### src/rtl/tt_sweep_pkg.sv
// Shared state codes and sizing helpers for the truth-table sweep controller.
package tt_sweep_pkg;

  typedef logic [1:0] state_t;

  localparam state_t S_IDLE   = 2'd0;
  localparam state_t S_APPLY  = 2'd1;
  localparam state_t S_SAMPLE = 2'd2;
  localparam state_t S_DONE   = 2'd3;

  function automatic int n_vec(input int n_in);
    return 1 << n_in;
  endfunction

  function automatic int tt_idx(input int k, input int v, input int n_in);
    return k * n_vec(n_in) + v;
  endfunction

  // Counter width able to hold SETTLE_CYC-1; never narrower than one bit.
  function automatic int settle_w(input int settle_cyc);
    return (settle_cyc > 1) ? $clog2(settle_cyc) : 1;
  endfunction

endpackage

### src/rtl/tt_settle_timer.sv
// Loadable down-counter that times how long each vector is held before sampling.
module tt_settle_timer
  import tt_sweep_pkg::*;
#(
  parameter int SETTLE_CYC = 1
) (
  input  logic i_clk,
  input  logic i_rst,
  input  logic i_load,
  input  logic i_dec,
  output logic o_expired
);

  localparam int CW = settle_w(SETTLE_CYC);
  localparam logic [CW-1:0] LOAD_V = (SETTLE_CYC > 0) ? CW'(SETTLE_CYC - 1) : '0;

  logic [CW-1:0] r_cnt;

  // Loading SETTLE_CYC-1 makes the hold state last exactly SETTLE_CYC cycles.
  always_ff @(posedge i_clk) begin
    if (i_rst)                      r_cnt <= '0;
    else if (i_load)                r_cnt <= LOAD_V;
    else if (i_dec && r_cnt != '0)  r_cnt <= r_cnt - CW'(1);
  end

  assign o_expired = (r_cnt == '0);

endmodule

### src/rtl/tt_sweep_ctrl.sv
// Exhaustive truth-table sweeper for a combinational function bank.
// Optional golden compare is built when TT_SWEEP_GOLDEN_CHECK_EN is defined.
module tt_sweep_ctrl
  import tt_sweep_pkg::*;
#(
  parameter int N_IN       = 2,
  parameter int N_OUT      = 16,
  parameter int SETTLE_CYC = 1
) (
  input  logic                          i_clk,
  input  logic                          i_rst,
  input  logic                          i_start,
  output logic                          o_busy,
  output logic                          o_done,
  output logic [N_IN-1:0]               o_x,
  input  logic [N_OUT-1:0]              i_f,
  output logic [N_OUT*(2**N_IN)-1:0]    o_tt,
  output logic                          o_tt_valid
`ifdef TT_SWEEP_GOLDEN_CHECK_EN
  ,
  input  logic [N_OUT*(2**N_IN)-1:0]    i_golden,
  output logic [N_OUT-1:0]              o_mismatch,
  output logic                          o_pass
`endif
);

  localparam int NV  = n_vec(N_IN);
  localparam int TTW = N_OUT * NV;
  // With no settle time the hold state is skipped and every cycle samples.
  localparam state_t S_HOLD = (SETTLE_CYC == 0) ? S_SAMPLE : S_APPLY;

  state_t          r_state;
  logic [N_IN:0]   r_x;
  logic [TTW-1:0]  r_tt;
  logic            r_tt_valid;

  logic            w_accept;
  logic            w_last;
  logic            w_expired;
  logic [NV-1:0]   w_dec;
  logic [TTW-1:0]  w_tt_nxt;

  assign w_accept = (r_state == S_IDLE) && i_start;
  assign w_last   = (r_x == (N_IN+1)'(NV - 1));
  assign w_dec    = (r_state == S_SAMPLE) ? (NV'(1) << r_x[N_IN-1:0]) : '0;

  tt_settle_timer #(.SETTLE_CYC(SETTLE_CYC)) u_timer (
    .i_clk     (i_clk),
    .i_rst     (i_rst),
    .i_load    (w_accept || ((r_state == S_SAMPLE) && !w_last)),
    .i_dec     (r_state == S_APPLY),
    .o_expired (w_expired)
  );

  // Table as it will be after this cycle's sample: column x of every row takes f.
  for (genvar k = 0; k < N_OUT; k++) begin : g_row
    assign w_tt_nxt[tt_idx(k, 0, N_IN) +: NV] =
      (r_tt[tt_idx(k, 0, N_IN) +: NV] & ~w_dec) | ({NV{i_f[k]}} & w_dec);
  end

  always_ff @(posedge i_clk) begin
    if (i_rst) begin
      r_state    <= S_IDLE;
      r_x        <= '0;
      r_tt       <= '0;
      r_tt_valid <= 1'b0;
    end else begin
      case (r_state)
        S_IDLE: if (i_start) begin
          r_state    <= S_HOLD;
          r_x        <= '0;
          r_tt       <= '0;
          r_tt_valid <= 1'b0;
        end
        S_APPLY: if (w_expired) r_state <= S_SAMPLE;
        S_SAMPLE: begin
          r_tt <= w_tt_nxt;
          if (w_last) begin
            r_state    <= S_DONE;
            r_x        <= '0;
            r_tt_valid <= 1'b1;
          end else begin
            r_state <= S_HOLD;
            r_x     <= r_x + (N_IN+1)'(1);
          end
        end
        S_DONE:  r_state <= S_IDLE;
        default: r_state <= S_IDLE;
      endcase
    end
  end

  assign o_busy     = (r_state == S_APPLY) || (r_state == S_SAMPLE);
  assign o_done     = (r_state == S_DONE);
  assign o_x        = r_x[N_IN-1:0];
  assign o_tt       = r_tt;
  assign o_tt_valid = r_tt_valid;

`ifdef TT_SWEEP_GOLDEN_CHECK_EN
  logic [N_OUT-1:0] w_mis;
  logic [N_OUT-1:0] r_mis;
  logic             r_pass;

  for (genvar k = 0; k < N_OUT; k++) begin : g_cmp
    assign w_mis[k] = (w_tt_nxt[tt_idx(k, 0, N_IN) +: NV] != i_golden[tt_idx(k, 0, N_IN) +: NV]);
  end

  // Compared against the post-sample table so the last vector is included.
  always_ff @(posedge i_clk) begin
    if (i_rst || w_accept) begin
      r_mis  <= '0;
      r_pass <= 1'b0;
    end else if ((r_state == S_SAMPLE) && w_last) begin
      r_mis  <= w_mis;
      r_pass <= ~|w_mis;
    end
  end

  assign o_mismatch = r_mis;
  assign o_pass     = r_pass;
`endif

endmodule
### config.mk
export PLATFORM = ihp-sg13g2
export DESIGN_NAME = tt_sweep_ctrl
export DESIGN_NICKNAME = d
export VERILOG_FILES = /design/src/rtl/tt_sweep_pkg.sv /design/src/rtl/tt_settle_timer.sv /design/src/rtl/tt_sweep_ctrl.sv
export SDC_FILE = /design/constraint.sdc
export NUM_CORES = 1
export LEC_CHECK = 0
export BUFFER_PORTS_ARGS = -buffer_cell sg13g2_buf_4
export CAP_MARGIN = 20
export CORE_ASPECT_RATIO = 0.5
export CORE_MARGIN = 25
export CORE_UTILIZATION = 50
export CTS_BUF_LIST = sg13g2_buf_16
export CTS_CLUSTER_SIZE = 5
export DETAILED_ROUTE_END_ITERATION = 8
export PLACE_DENSITY = 0.88
export SLEW_MARGIN = 10
export SYNTH_ARGS = -nofsm -noshare
export SYNTH_HDL_FRONTEND = slang
export SYNTH_SLANG_ARGS = --single-unit
### constraint.sdc
create_clock -name i_clk -period 2.82 [get_ports i_clk]
set_input_delay 0.141 -clock i_clk [delete_from_list [all_inputs] [get_ports i_clk]]
set_output_delay 0.141 -clock i_clk [all_outputs]
set_load 0.005 [all_outputs]
## Yosys cells after proc, flatten, opt, wreduce, memory -nomap -nowiden

Cells that the tools add are included.

| storage, ports and cells | value |
|---|---|
| register bits after elaboration | 71 |
| output and inout port bits | 69 |
| word-level logic and storage cells | 89 |
| bits of input ports | 19 |

| cells by class | value |
|---|---|
| shifts and indexed selects | 1 |
| multiplexer cells | 13 |
| reduce and logical (&&, ||, !) cells | 12 |
| add/sub/neg operators | 2 |
| equality and inequality tests | 7 |
| bitwise logic cells | 49 |

Operators with widths:

| cell | count |
|---|---|
| bitwise AND 4 bit | 32 |
| case mux 64 bit (2 select lines) | 1 |
| two-way mux 64 bit | 1 |
| OR 4 bit | 16 |
| case mux 2 bit (4 select lines) | 1 |
| two-way mux 2 bit | 3 |
| two-way mux 3 bit | 2 |
| != test 2 bit (second input constant) | 3 |
| case mux 3 bit (2 select lines) | 1 |
| == test 2 bit (second input constant) | 2 |
| two-way mux 4 bit | 1 |
| inverter 4 bit | 1 |
| AND reduction 2 bit | 2 |
| << shifter 1 x 2 -> 4 bit (first input constant) | 1 |
| adder 3 x 1 -> 3 bit (second input constant) | 1 |
| == test 3 x 2 -> 1 bit (second input constant) | 1 |
| logical AND 1 bit | 3 |
| AND reduction 3 bit | 1 |
| == test 2 x 1 -> 1 bit (second input constant) | 1 |
| logical NOT 2 bit | 1 |
| logical OR 1 bit | 2 |
| two-way mux 1 bit | 2 |
| case mux 1 bit (2 select lines) | 1 |
| nonzero test 2 bit | 1 |
| other kinds (3) | 3 |

## Longest topological paths before layout

Gate-level depths: netlist (run 1).

| depth | value |
|---|---|
| word-level depth | 6 |
| mapped depth | 7 |
| gate-level depth less buffers | 3 |

## Hierarchy

Synthesis (run 1) repeated with hierarchy kept, for this count alone.

| unflattened totals | value |
|---|---|
| cells, all modules | 363 |
| area, all modules | 6,522.7 µm² |

By module, submodules not included:

| module | times used | sequential area each (µm²) | area an instance (µm²) | cells each |
|---|---|---|---|---|
| tt_sweep_ctrl | 1 | 3,429.2 | 6,433.8 | 359 |
| tt_settle_timer | 1 | 49.0 | 88.9 | 4 |

## Worst setup path before layout (run 1)

No wires, ideal clock.

| timing path | value |
|---|---|
| kind | reg-to-reg |
| from | register r_x[0] |
| to | register r_tt[12] (netlist: o_tt[12]) |
| clock period less this slack | 912 ps |
| path slack | 1,908 ps |
| data arrival time | 796 ps |
| stages on the path, launching flop included | 7 |
| buffers on the path | 3 |
| setup time | 117 ps |
| data required time | 2,703 ps |
| path through | dfrbpq_1 > nor2b_1 > buf_4 > a221oi_1 > buf_4 > buf_8 > a21o_1 |

| on the way | value |
|---|---|
| cells in the longest elaborated chain, start to end | 6 |
| elaborated cells between the ends (all ways) | 7 |
| those cells by class | shift: 1; mux: 2; bitwise: 4 |

RTL lines:

| item | RTL line | RTL |
|---|---|---|
| start, declared | tt_sweep_ctrl.sv:33 | `logic [N_IN:0] r_x;` |
| start signal, assigned | tt_sweep_ctrl.sv:84 | `r_x <= r_x + (N_IN+1)'(1);` |
| << shifter 1 x 2 -> 4 bit (*) | tt_sweep_ctrl.sv:45 | `assign w_dec = (r_state == S_SAMPLE) ? (NV'(1) << r_x[N_IN-1:0]) : '0;` |
| two-way mux 4 bit (*) | tt_sweep_ctrl.sv:45 |  |
| inverter 4 bit | tt_sweep_ctrl.sv:58 | `(r_tt[tt_idx(k, 0, N_IN) +: NV] & ~w_dec) \| ({NV{i_f[k]}} & w_dec);` |
| bitwise AND 4 bit | tt_sweep_ctrl.sv:58 |  |
| OR 4 bit (*) | tt_sweep_ctrl.sv:58 |  |
| case mux 64 bit (2 select lines) (*) | tt_sweep_ctrl.sv:68 | `case (r_state)` |
| end signal, assigned | tt_sweep_ctrl.sv:77 | `r_tt <= w_tt_nxt;` |
| end, declared | tt_sweep_ctrl.sv:34 | `logic [TTW-1:0] r_tt;` |

Every way passes the cells marked *; elsewhere a longest branch is shown, timed or not.
A chain may end at the register's enable or synchronous reset.

## Worst setup path in the final report (run 1)

| timing path | value |
|---|---|
| from | register r_x[0] |
| to | register r_tt[3] (netlist: o_tt[3]) |

Same word-level chain as after synthesis.

==> flow_summary_export.csv, run 1 <==
group,metric,value,unit
global_routing,grt_start_max_net_pins,17,
worst_setup_path,path_class,"reg -> reg",
die,rows,20,
worst_setup_path,critPathBufInv,3,
clocking,clock-sinks,71,
clocking,insertion_delay,210,ps
pwr,p_leak,0.272,µW
detailed_routing,metal3_length,6170,µm
placed_design,place_congestion,0.485,
detailed_routing,dr_wl_metal4,587,µm
yosys,yosysUniqueCellTypes,28,
timing,max_freq,669,MHz
detailed_routing,ant_nets,0,
yosys,synth-seq-area-share,55.2,%
worst_setup_path,cp_cell_sequence,"buf_1 -> and2_1 -> buf_1 -> buf_1 -> nand3_1 -> a221oi_1",
timing,relSlewSlack,85.7,%
worst_setup_path,cp.required,2880,ps
worst_setup_path,cp_top_family,"buffers and inverters",
worst_setup_path,cp.arrival,1550,ps
clocking,numCtsBuffers,17,
detailed_routing,drc,0,
clocking,cts_resized,0,
timing,drv_fanout,1,
yosys,synth_warnings,1,
global_routing,gr-total-overflow,0,
global_routing,antenna_found_initial,0,
clocking,htree_levels,4,
placed_design,placed_cell_area,7930,µm²
worst_setup_path,critical_path.max_fanout,8,
finish,finalNetCount,547,
clocking,cts_root_buffer,"buf_16",
die,ios,88,
finish,final_area,8750,µm²
detailed_routing,wl_per_cell,27.4,µm
timing,period_share,53.0,%
die,initial_core_util,52.8,%
timing,fin_setup_tns,0,ps
clocking,postCtsSetupRepairBufs,0,
placed_design,port_buffers,87,
run_status,violations,"fanout limit",
yosys,avgSynthCellArea,18.3,µm²
worst_setup_path,cpPeakStageDelay,230,ps
clocking,cts_tree,"built",
finish,drive_gt1_share,21.1,%
timing,setup_viol_count_final,0,
detailed_routing,routed_via_density,5.79,
yosys,syn_area,6310,µm²
detailed_routing,drt_iter0_markers,283,
run,cap_violations,0,
yosys,ys_ff_latch,71,
detailed_routing,routed_wl,14700,µm
timing,worst_pin_slew,360,ps
pwr,irDropWorstVdd,4.54,mV
clocking,clockBufferDepth,2,
finish,fillers,506,
timing,grt_setup_unrepaired,"false",
die,tap_cells,0,
yosys,synth_cells,345,
timing,post-route-min-period,1490,ps
clocking,path_clk_slew,20,ps
finish,n_antenna_cell,0,
yosys,synth_ff_type,"dfrbpq_1",
worst_setup_path,cp-end-kind,"flop",
worst_setup_path,slowest_stage,"and2_1",
pwr,p_total,2730,µW
global_routing,grt_use_total,7.50,%
worst_setup_path,cp-start-kind,"flop",
placed_design,hpwl,11400,µm
die,die_area,27000,µm²
die,dieHeight,129,µm
global_routing,grt_pass1_wl,22600,µm
run_status,status,"finished, violations left",
die,fp.dieW,209,µm
pwr,p_per_area,312,nW/µm²
global_routing,grt_pass1_vias,3212,
die,core_area,11900,µm²
finish,fin_util,73.3,%
detailed_routing,via_count,3099,
finish,area_growth,38.8,%
detailed_routing,dr.pass1.iters,4,
timing,slew_viol_final,0,
timing,final_hold_viol_count,0,
detailed_routing,wl_metal2,7880,µm
worst_hold_path,holdCritPathClass,"in -> reg",
worst_setup_path,cp_common_cell,"buf_1",
timing,skew,4.68,ps
clocking,holdBufCountCts,0,
## per-layer routing
| layer | global-route usage [%] | vias to the layer above | share of wire [%] |
|---|---|---|---|
| Metal1 | - | 1564 | - |
| Metal2 | 19.6 | 1430 | 54 |
| Metal3 | 11.6 | 101 | 42 |
| Metal4 | 0 | 4 | 4.0 |
| Metal5 | 0 | - | 0.15 |
## logic make-up after synthesis
| logic type | share of synthesized area [%] |
|---|---|
| buffers and inverters | 7.74 |
| flip-flops | 55.2 |
| AND/OR/NAND/NOR | 20.1 |
| other | 0.115 |
| AO/OA/AOI/OAI | 16.9 |
## state kept, by name (all words and copies together), names as in the netlist
name	cells
o_tt_valid	1
r_state	2
o_tt	64
u_timer.r_cnt	1
r_x	3
## synth_stat cells, drive strengths merged, types with 2 or more instances
| cell type | count | area share [%] |
|---|---|---|
| and3 | 16 | 3.2 |
| nand2 | 34 | 3.9 |
| nor2b | 22 | 3.3 |
| o21ai | 39 | 5.6 |
| a21o | 29 | 5.8 |
| a21oi | 8 | 1.3 |
| nor3 | 2 | 0.40 |
| or2 | 2 | 0.29 |
| nand3 | 37 | 5.3 |
| inv | 7 | 0.66 |
| nor2 | 3 | 0.40 |
| nand2b | 15 | 2.2 |
| a221oi | 17 | 3.9 |
| and2 | 3 | 0.43 |
| dfrbpq | 71 | 55 |
| buf | 35 | 7.1 |
| nand3b | 3 | 0.60 |
## per-stage QoR
| step | instances | hold slack, ps | setup slack, ps |
|---|---|---|---|
| finish | 535 | 76.5 | 1330 |
| global route | 535 | 56.8 | 1200 |
| CTS | 535 | 59.5 | 1330 |
| detailed placement | 509 | 286 | 1370 |
| global placement | 509 | 282 | 1390 |
| floorplan | 415 | 251 | 1910 |
## layout make-up
type	count	area, µm²	share of cell area (%)
clock buffers	17	771	8.81
clock inverters	9	49.0	0.560
inverters	7	41.7	0.477
multi-input cells	231	2330	26.6
flip-flops and latches	71	3480	39.7
tie cells	71	515	5.89
repair buffers	129	1570	17.9
## report_power, final
group	total, µW	switching (µW)	internal, µW
registers	1380	3.77	1380
clock network	1230	355	877
logic	118	74.1	44.1
total	2730	433	2300
## layout by cell type (no fill, tap or decap), types with 2 or more instances in the layout
cell type,count
buf_1,42
nand3_1,37
nor2b_1,20
nand3b_1,3
a21oi_2,2
buf_16,17
a21o_1,29
o21ai_1,39
a21oi_1,6
and3_1,16
dfrbpq_1,71
nand2_1,34
nor2b_2,2
nor2_1,2
inv_1,14
tiehi,71
or2_1,2
a221oi_1,17
buf_4,87
inv_2,2
and2_1,3
nand2b_1,14
## worst paths after layout
kind | cells past startpoint | endpoint | startpoint | slack [ps]
min reg2reg | 2 | o_tt[5]$_SDFFE_PP0P_ | o_tt[5]$_SDFFE_PP0P_ | 300
min | 2 | r_state[0]$_SDFFE_PP0P_ | i_rst | 80
max | 6 | o_tt[3]$_SDFFE_PP0P_ | r_x[0]$_SDFFE_PP0P_ | 1330
max reg2reg | 6 | o_tt[3]$_SDFFE_PP0P_ | r_x[0]$_SDFFE_PP0P_ | 1330
Note: power is estimated with default switching activity, not from simulation.
==> run 2, diff against run 1 <==
==> constraint.sdc (replaced) <==
create_clock -name i_clk -period 1.4 [get_ports i_clk]
set_input_delay 0.07 -clock i_clk [delete_from_list [all_inputs] [get_ports i_clk]]
set_output_delay 0.07 -clock i_clk [all_outputs]
set_load 0.005 [all_outputs]
==> run 2 against run 1 <==
The run still ends with fanout limit unresolved. Final cell count increased by 0.56%. Die area did not move. Sequential share of layout area decreased by 0.20 points. Register-to-register slack lost 1100 ps. Worst hold slack worse by 41 ps. Via count fell by 0.65%. Maximum frequency is 27% higher. Worst setup slack got worse by 1100 ps. Combinational power grew 100%.
==> flow_summary_export.csv, run 2 (synthesized netlist as in run 1, its figures left out) <==
group,metric,value,unit
placed_design,port_buffers,87,
worst_setup_path,cp.required,1500,ps
die,die_area,27000,µm²
finish,drive_gt1_share,21.9,%
timing,skew,10.9,ps
worst_setup_path,r2r_slack,230,ps
die,dieHeight,129,µm
timing,final_hold_viol_count,0,
detailed_routing,drc,0,
clocking,cts_root_buffer,"buf_16",
die,ios,88,
timing,setup_viol_count_final,0,
global_routing,grt_pass1_wl,21800,µm
finish,fillers,501,
finish,fin_util,73.7,%
finish,largest_reg_flops,64,
clocking,clockBufferDepth,2,
detailed_routing,ant_nets,0,
die,fp.dieW,209,µm
worst_setup_path,timing.rr.end,"o_tt[4]$_SDFFE_PP0P_",
timing,grt_setup_unrepaired,"false",
worst_setup_path,endpoint,"o_tt[4]$_SDFFE_PP0P_",
detailed_routing,routed_wl,14200,µm
global_routing,antenna_found_initial,0,
global_routing,grt_start_max_net_pins,17,
clocking,path_clk_slew,20,ps
worst_hold_path,hold_start,"i_rst",
clocking,clock-sinks,71,
finish,layout_common_cells,"buf_4, dfrbpq_1, tiehi",
finish,layout.cells.most_common,"buf_4",
timing,setup_ws,225,ps
timing,worst_pin_slew,379,ps
die,tap_cells,0,
timing,post-route-min-period,1170,ps
timing,relSlewSlack,84.9,%
die,initial_core_util,52.8,%
finish,n_antenna_cell,0,
placed_design,place_congestion,0.483,
detailed_routing,routed_via_density,5.72,
global_routing,gr-total-overflow,0,
worst_setup_path,critical_path.max_fanout,8,
detailed_routing,wl_metal2,7610,µm
timing,slew_viol_final,0,
detailed_routing,wl_per_cell,26.4,µm
finish,finalNetCount,550,
clocking,cts_resized,0,
die,core_area,11900,µm²
run,cap_violations,0,
pwr,p_total,5490,µW
timing,drv_fanout,1,
timing,max_freq,851,MHz
detailed_routing,via_count,3079,
detailed_routing,dr_wl_metal4,546,µm
pwr,irDropWorstVdd,5.29,mV
worst_setup_path,cp-end-kind,"flop",
detailed_routing,metal3_length,6070,µm
worst_setup_path,path_class,"reg -> reg",
worst_setup_path,r2r_start,"r_state[1]$_SDFFE_PP0P_",
pwr,p_leak,0.272,µW
clocking,insertion_delay,210,ps
timing,fin_setup_tns,0,ps
clocking,cts_tree,"built",
clocking,numCtsBuffers,17,
finish,area_growth,39.6,%
die,rows,20,
clocking,postCtsSetupRepairBufs,0,
pwr,p_per_area,624,nW/µm²
worst_setup_path,cp.arrival,1270,ps
worst_setup_path,cp-start-kind,"flop",
worst_hold_path,holdCritPathClass,"in -> reg",
placed_design,hpwl,11100,µm
worst_setup_path,crit_start,"r_state[1]$_SDFFE_PP0P_",
timing,period_share,83.9,%
worst_setup_path,r2r_cells,5,
placed_design,pre_cts_ws,248,ps
run_status,violations,"fanout limit",
clocking,holdBufCountCts,0,
run_status,status,"finished, violations left",
clocking,htree_levels,4,
global_routing,grt_use_total,7.14,%
detailed_routing,dr.pass1.iters,4,
global_routing,grt_pass1_vias,3139,
detailed_routing,drt_iter0_markers,169,
timing,hold_ws,35.5,ps
-- run 2: cell types whose count changed in the layout (fill, tap and decap cells not counted) --
cell,before,now
buf_1,42,40
buf_8,0,1
buf_2,0,4
-- run 2: worst max-delay path, cell delays in order (launching register included) --
cell and delay, ps:
dfrbpq_1 210, nor2b_1 250, buf_1 190, buf_1 190
and3_1 160, a21o_1 70
-- run 2: power by group --
group / internal (µW) / switching (µW)
Sequential: 2770 / 7.50
Combinational: 94.0 / 146
Clock: 1770 / 708
Total: 4630 / 861
-- run 2: how the worst min path moves through the flow --
| stage | end | slack, ps | depth (start not counted) |
|---|---|---|---|
| floorplan | o_tt[31]$_SDFFE_PP0P_ | 180 | 2 |
| global placement | o_tt[3]$_SDFFE_PP0P_ | 240 | 2 |
| detailed placement | o_tt[11]$_SDFFE_PP0P_ | 240 | 2 |
| CTS | o_tt[11]$_SDFFE_PP0P_ | 20 | 2 |
| global route | o_tt[3]$_SDFFE_PP0P_ | 30 | 2 |
| finish | o_tt[11]$_SDFFE_PP0P_ | 40 | 2 |
-- run 2: per-stage QoR --
| step | cells | area, µm² |
|---|---|---|
| floorplan | 415 | 6810 |
| global placement | 512 | 7980 |
| detailed placement | 512 | 7980 |
| CTS | 538 | 8800 |
| global route | 538 | 8800 |
| finish | 538 | 8800 |
-- run 2: cell type report --
cell class              count  area, µm²  share of cell area, %
flip-flops and latches     71       3480                   39.5
repair buffers            132       1610                   18.3
tie cells                  71        515                   5.86
multi-input cells         231       2330                   26.5
clock inverters             9       49.0                  0.557
clock buffers              17        771                   8.76
inverters                   7       41.7                  0.474
-- run 2: layer usage --
metal   track usage (%)  vias to the layer above  part of all wire, %
Metal1                -                     1575                    -
Metal2             18.4                     1388                   53
Metal3             11.1                      116                   43
Metal4            0.136                        0                  3.8
Metal5                0                        -                    0
==> run 3, diff against run 2 <==
--- a/config.mk
+++ b/config.mk
@@ -5,6 +5,7 @@
 export SDC_FILE = /design/constraint.sdc
 export NUM_CORES = 1
 export LEC_CHECK = 0
+export ABC_AREA = 1
 export BUFFER_PORTS_ARGS = -buffer_cell sg13g2_buf_4
 export CAP_MARGIN = 20
 export CORE_ASPECT_RATIO = 0.5
@@ -13,7 +14,7 @@
 export CTS_BUF_LIST = sg13g2_buf_16
 export CTS_CLUSTER_SIZE = 5
 export DETAILED_ROUTE_END_ITERATION = 8
-export PLACE_DENSITY = 0.88
+export PLACE_DENSITY = 0.89
 export SLEW_MARGIN = 10
 export SYNTH_ARGS = -nofsm -noshare
 export SYNTH_HDL_FRONTEND = slang
==> constraint.sdc (replaced) <==
create_clock -name i_clk -period 1.18 [get_ports i_clk]
set_input_delay 0.059 -clock i_clk [delete_from_list [all_inputs] [get_ports i_clk]]
set_output_delay 0.059 -clock i_clk [all_outputs]
set_load 0.005 [all_outputs]
==> run 3 against run 2 <==
Critical path type unchanged. Clock skew up 1.1 ps. Critical path depth up 1. Clock power up 19%. The run still ends with fanout limit unresolved. Maximum frequency up 1.5%. First-iteration DRC count up 12%. Utilization up 3.7 points. Worst setup slack worse by 200 ps. Final area down 3.8%. Highest routed layer is now Metal5. Global-route usage up 0.39 points.
==> flow_summary_export.csv, run 3 <==
group,metric,value,unit
run_status,status,"finished, violations left",
run_status,violations,"fanout limit",
detailed_routing,drt_iter0_markers,189,
yosys,yosys.area_share.simple,21.2,%
global_routing,grt_pass1_vias,3029,
detailed_routing,ant_nets,0,
worst_setup_path,r2r_start,"r_state[0]$_SDFFE_PP0P_",
yosys,yosysUniqueCellTypes,20,
clocking,cts_root_buffer,"buf_16",
placed_design,place_congestion,0.514,
finish,fillers,431,
die,core_area,10900,µm²
yosys,synth_cells,333,
clocking,clock-sinks,71,
clocking,clockBufferDepth,2,
finish,largest_reg_flops,64,
finish,n_antenna_cell,0,
global_routing,antenna_found_initial,0,
worst_setup_path,timing.rr.end,"o_tt[29]$_SDFFE_PP0P_",
die,fp.dieW,203,µm
timing,worst_pin_slew,200,ps
finish,seq_area,3480,µm²
pwr,irDropWorstVdd,12.7,mV
worst_hold_path,holdCritPathClass,"in -> reg",
finish,multi_input_area,1990,µm²
timing,setup_viol_count_final,0,
worst_hold_path,whs_endpoint,"o_tt[33]$_SDFFE_PP0P_",
yosys,synth.area.top_cells,"dfrbpq_1, nand2_1, a21oi_1",
die,die_area,25600,µm²
worst_hold_path,whs_path_depth,3,
global_routing,gr-total-overflow,0,
global_routing,grt_start_max_net_pins,17,
worst_setup_path,cp_cell_sequence,"inv_4 -> nand2_2 -> nor3_2 -> buf_4 -> nand2_1 -> a21oi_1",
finish,layout.cells.most_common,"nand2_1",
finish,finalNetCount,542,
yosys,muxShareOfSynthArea,0,%
die,ios,88,
yosys,synth_compound_area_share,12.8,%
worst_setup_path,r2r_cells,6,
yosys,synth_warnings,1,
yosys,synth_comb_area_leader,"simple AND/OR/NAND/NOR gates",
run,cap_violations,0,
worst_setup_path,critical_path.max_fanout,8,
finish,area_growth,45.0,%
yosys,synth_ff_type,"dfrbpq_1",
placed_design,port_buffers,87,
worst_hold_path,hold_start,"i_f[8]",
clocking,path_clk_slew,20,ps
yosys,synth-seq-area-share,59.6,%
worst_setup_path,cp.required,1260,ps
timing,hold_ws,36.2,ps
timing,final_hold_viol_count,0,
detailed_routing,wl_per_cell,26.8,µm
worst_setup_path,cp-start-kind,"flop",
detailed_routing,routed_via_density,5.36,
worst_setup_path,path_class,"reg -> reg",
die,initial_core_util,53.4,%
detailed_routing,drc,0,
finish,drive_gt1_share,28.1,%
die,tap_cells,0,
timing,post-route-min-period,1160,ps
global_routing,grt_pass1_wl,21700,µm
finish,layout_common_cells,"nand2_1, buf_4, tiehi",
pwr,p_total,6500,µW
timing,relSlewSlack,92.0,%
yosys,syn_area,5840,µm²
worst_setup_path,cp.arrival,1240,ps
global_routing,grt_use_total,7.53,%
yosys,yosysMostFrequentCell,"nand2_1",
clocking,htree_levels,4,
worst_setup_path,r2r_slack,20,ps
yosys,ys_ff_latch,71,
detailed_routing,dr.pass1.iters,4,
timing,drv_fanout,1,
yosys,ys_top_cells_by_count,"nand2_1, dfrbpq_1, a21oi_1",
yosys,synth_top_area_share,59.6,%
pwr,p_leak,0.228,µW
worst_setup_path,slowest_stage,"dfrbpq_1",
clocking,cts_tree,"built",
timing,max_freq,864,MHz
clocking,insertion_delay,220,ps
timing,slew_viol_final,0,
die,rows,19,
timing,period_share,98.1,%
worst_setup_path,cp-end-kind,"flop",
yosys,synth_area_leader_cell,"dfrbpq_1",
worst_setup_path,cpPeakStageDelay,240,ps
clocking,numCtsBuffers,17,
detailed_routing,via_count,2841,
detailed_routing,routed_wl,14200,µm
placed_design,hpwl,10700,µm
yosys,yosys.area_share.xor_xnor,0,%
pwr,p_per_area,768,nW/µm²
yosys,avgSynthCellArea,17.5,µm²
timing,skew,12.0,ps
die,dieHeight,126,µm
run 3: cell count changes in the layout (fill, tap and decap cells not counted), moves of 17 or more:
| cell | delta |
|---|---|
| a221oi_1 | -17 |
| buf_1 | -19 |
| nor2b_1 | -19 |
| o21ai_1 | -36 |
| nand3_1 | -30 |
| a21oi_1 | +56 |
| nand2_1 | +82 |
| a21o_1 | -29 |
run 3: metrics by stage:
stage                     setup WS (ps)  setup TNS, ps  area (µm²)  utilization, %  cells
after floorplan                     247              0        6340               -    403
after global placement             95.1              0        7610            69.7    503
after detailed placement           47.9              0        7610            69.7    503
after CTS                          36.2              0        8440            77.2    529
after global routing              -21.8          -21.8        8460            77.4    530
final                              22.2              0        8460            77.4    530
run 3: kinds of logic (layout without fill, tap and decap cells):
| family | Yosys count | after routing |
|---|---|---|
| buffers and inverters | 31 | 158 |
| other | 1 | 71 |
| AO/OA/AOI/OAI | 76 | 76 |
| flip-flops | 71 | 71 |
| AND/OR/NAND/NOR | 154 | 154 |
run 3: final cells by class:
| class | count | area share [%] |
|---|---|---|
| flip-flops and latches | 71 | 41.1 |
| multi-input cells | 230 | 23.5 |
| repair buffers | 121 | 18.8 |
| clock buffers | 17 | 9.11 |
| tie cells | 71 | 6.09 |
| inverters | 11 | 0.772 |
| clock inverters | 9 | 0.579 |
run 3: worst max-delay path: cells and delay by family, from the launching register on:
family                 cells  cell delay, ps
AOI/OAI and AO/OA          1             120
DFF                        1             240
and+or+nand+nor            3             440
buffers and inverters      2             230
run 3: power breakdown:
part	total [µW]	internal, µW	switching [µW]
Sequential	3300	3290	11.3
Clock	2940	2100	842
Combinational	266	98.0	168
Total	6500	5480	1020
run 3: worst max-delay path by stage:
stage	startpoint	end	slack, ps	cells past startpoint
global placement	r_state[0]$_SDFFE_PP0P_	o_tt[27]$_SDFFE_PP0P_	100	6
finish	r_state[0]$_SDFFE_PP0P_	o_tt[29]$_SDFFE_PP0P_	20	6
global route	r_state[0]$_SDFFE_PP0P_	o_tt[29]$_SDFFE_PP0P_	-20	6
floorplan	r_state[0]$_SDFFE_PP0P_	o_tt[3]$_SDFFE_PP0P_	250	7
detailed placement	r_state[0]$_SDFFE_PP0P_	o_tt[27]$_SDFFE_PP0P_	50	6
CTS	r_x[1]$_SDFFE_PP0P_	o_tt[2]$_SDFFE_PP0P_	40	5
run 3: repair_timing:
item / in CTS / in global routing
setup buffers: 0 / 0
hold endpoints to repair: 0 / 4
setup endpoints to repair: 1 / 13
gates resized for setup: 1 / 4
hold buffers: 0 / 1
cloned: 0 / 0
run 3: layer usage:
metal	routed length, µm	up-vias	GRT usage [%]
Metal3	5900	90	11.4
Metal5	4	-	0
Metal2	7730	1289	19.5
Metal4	546	2	0.296
Metal1	-	1460	-
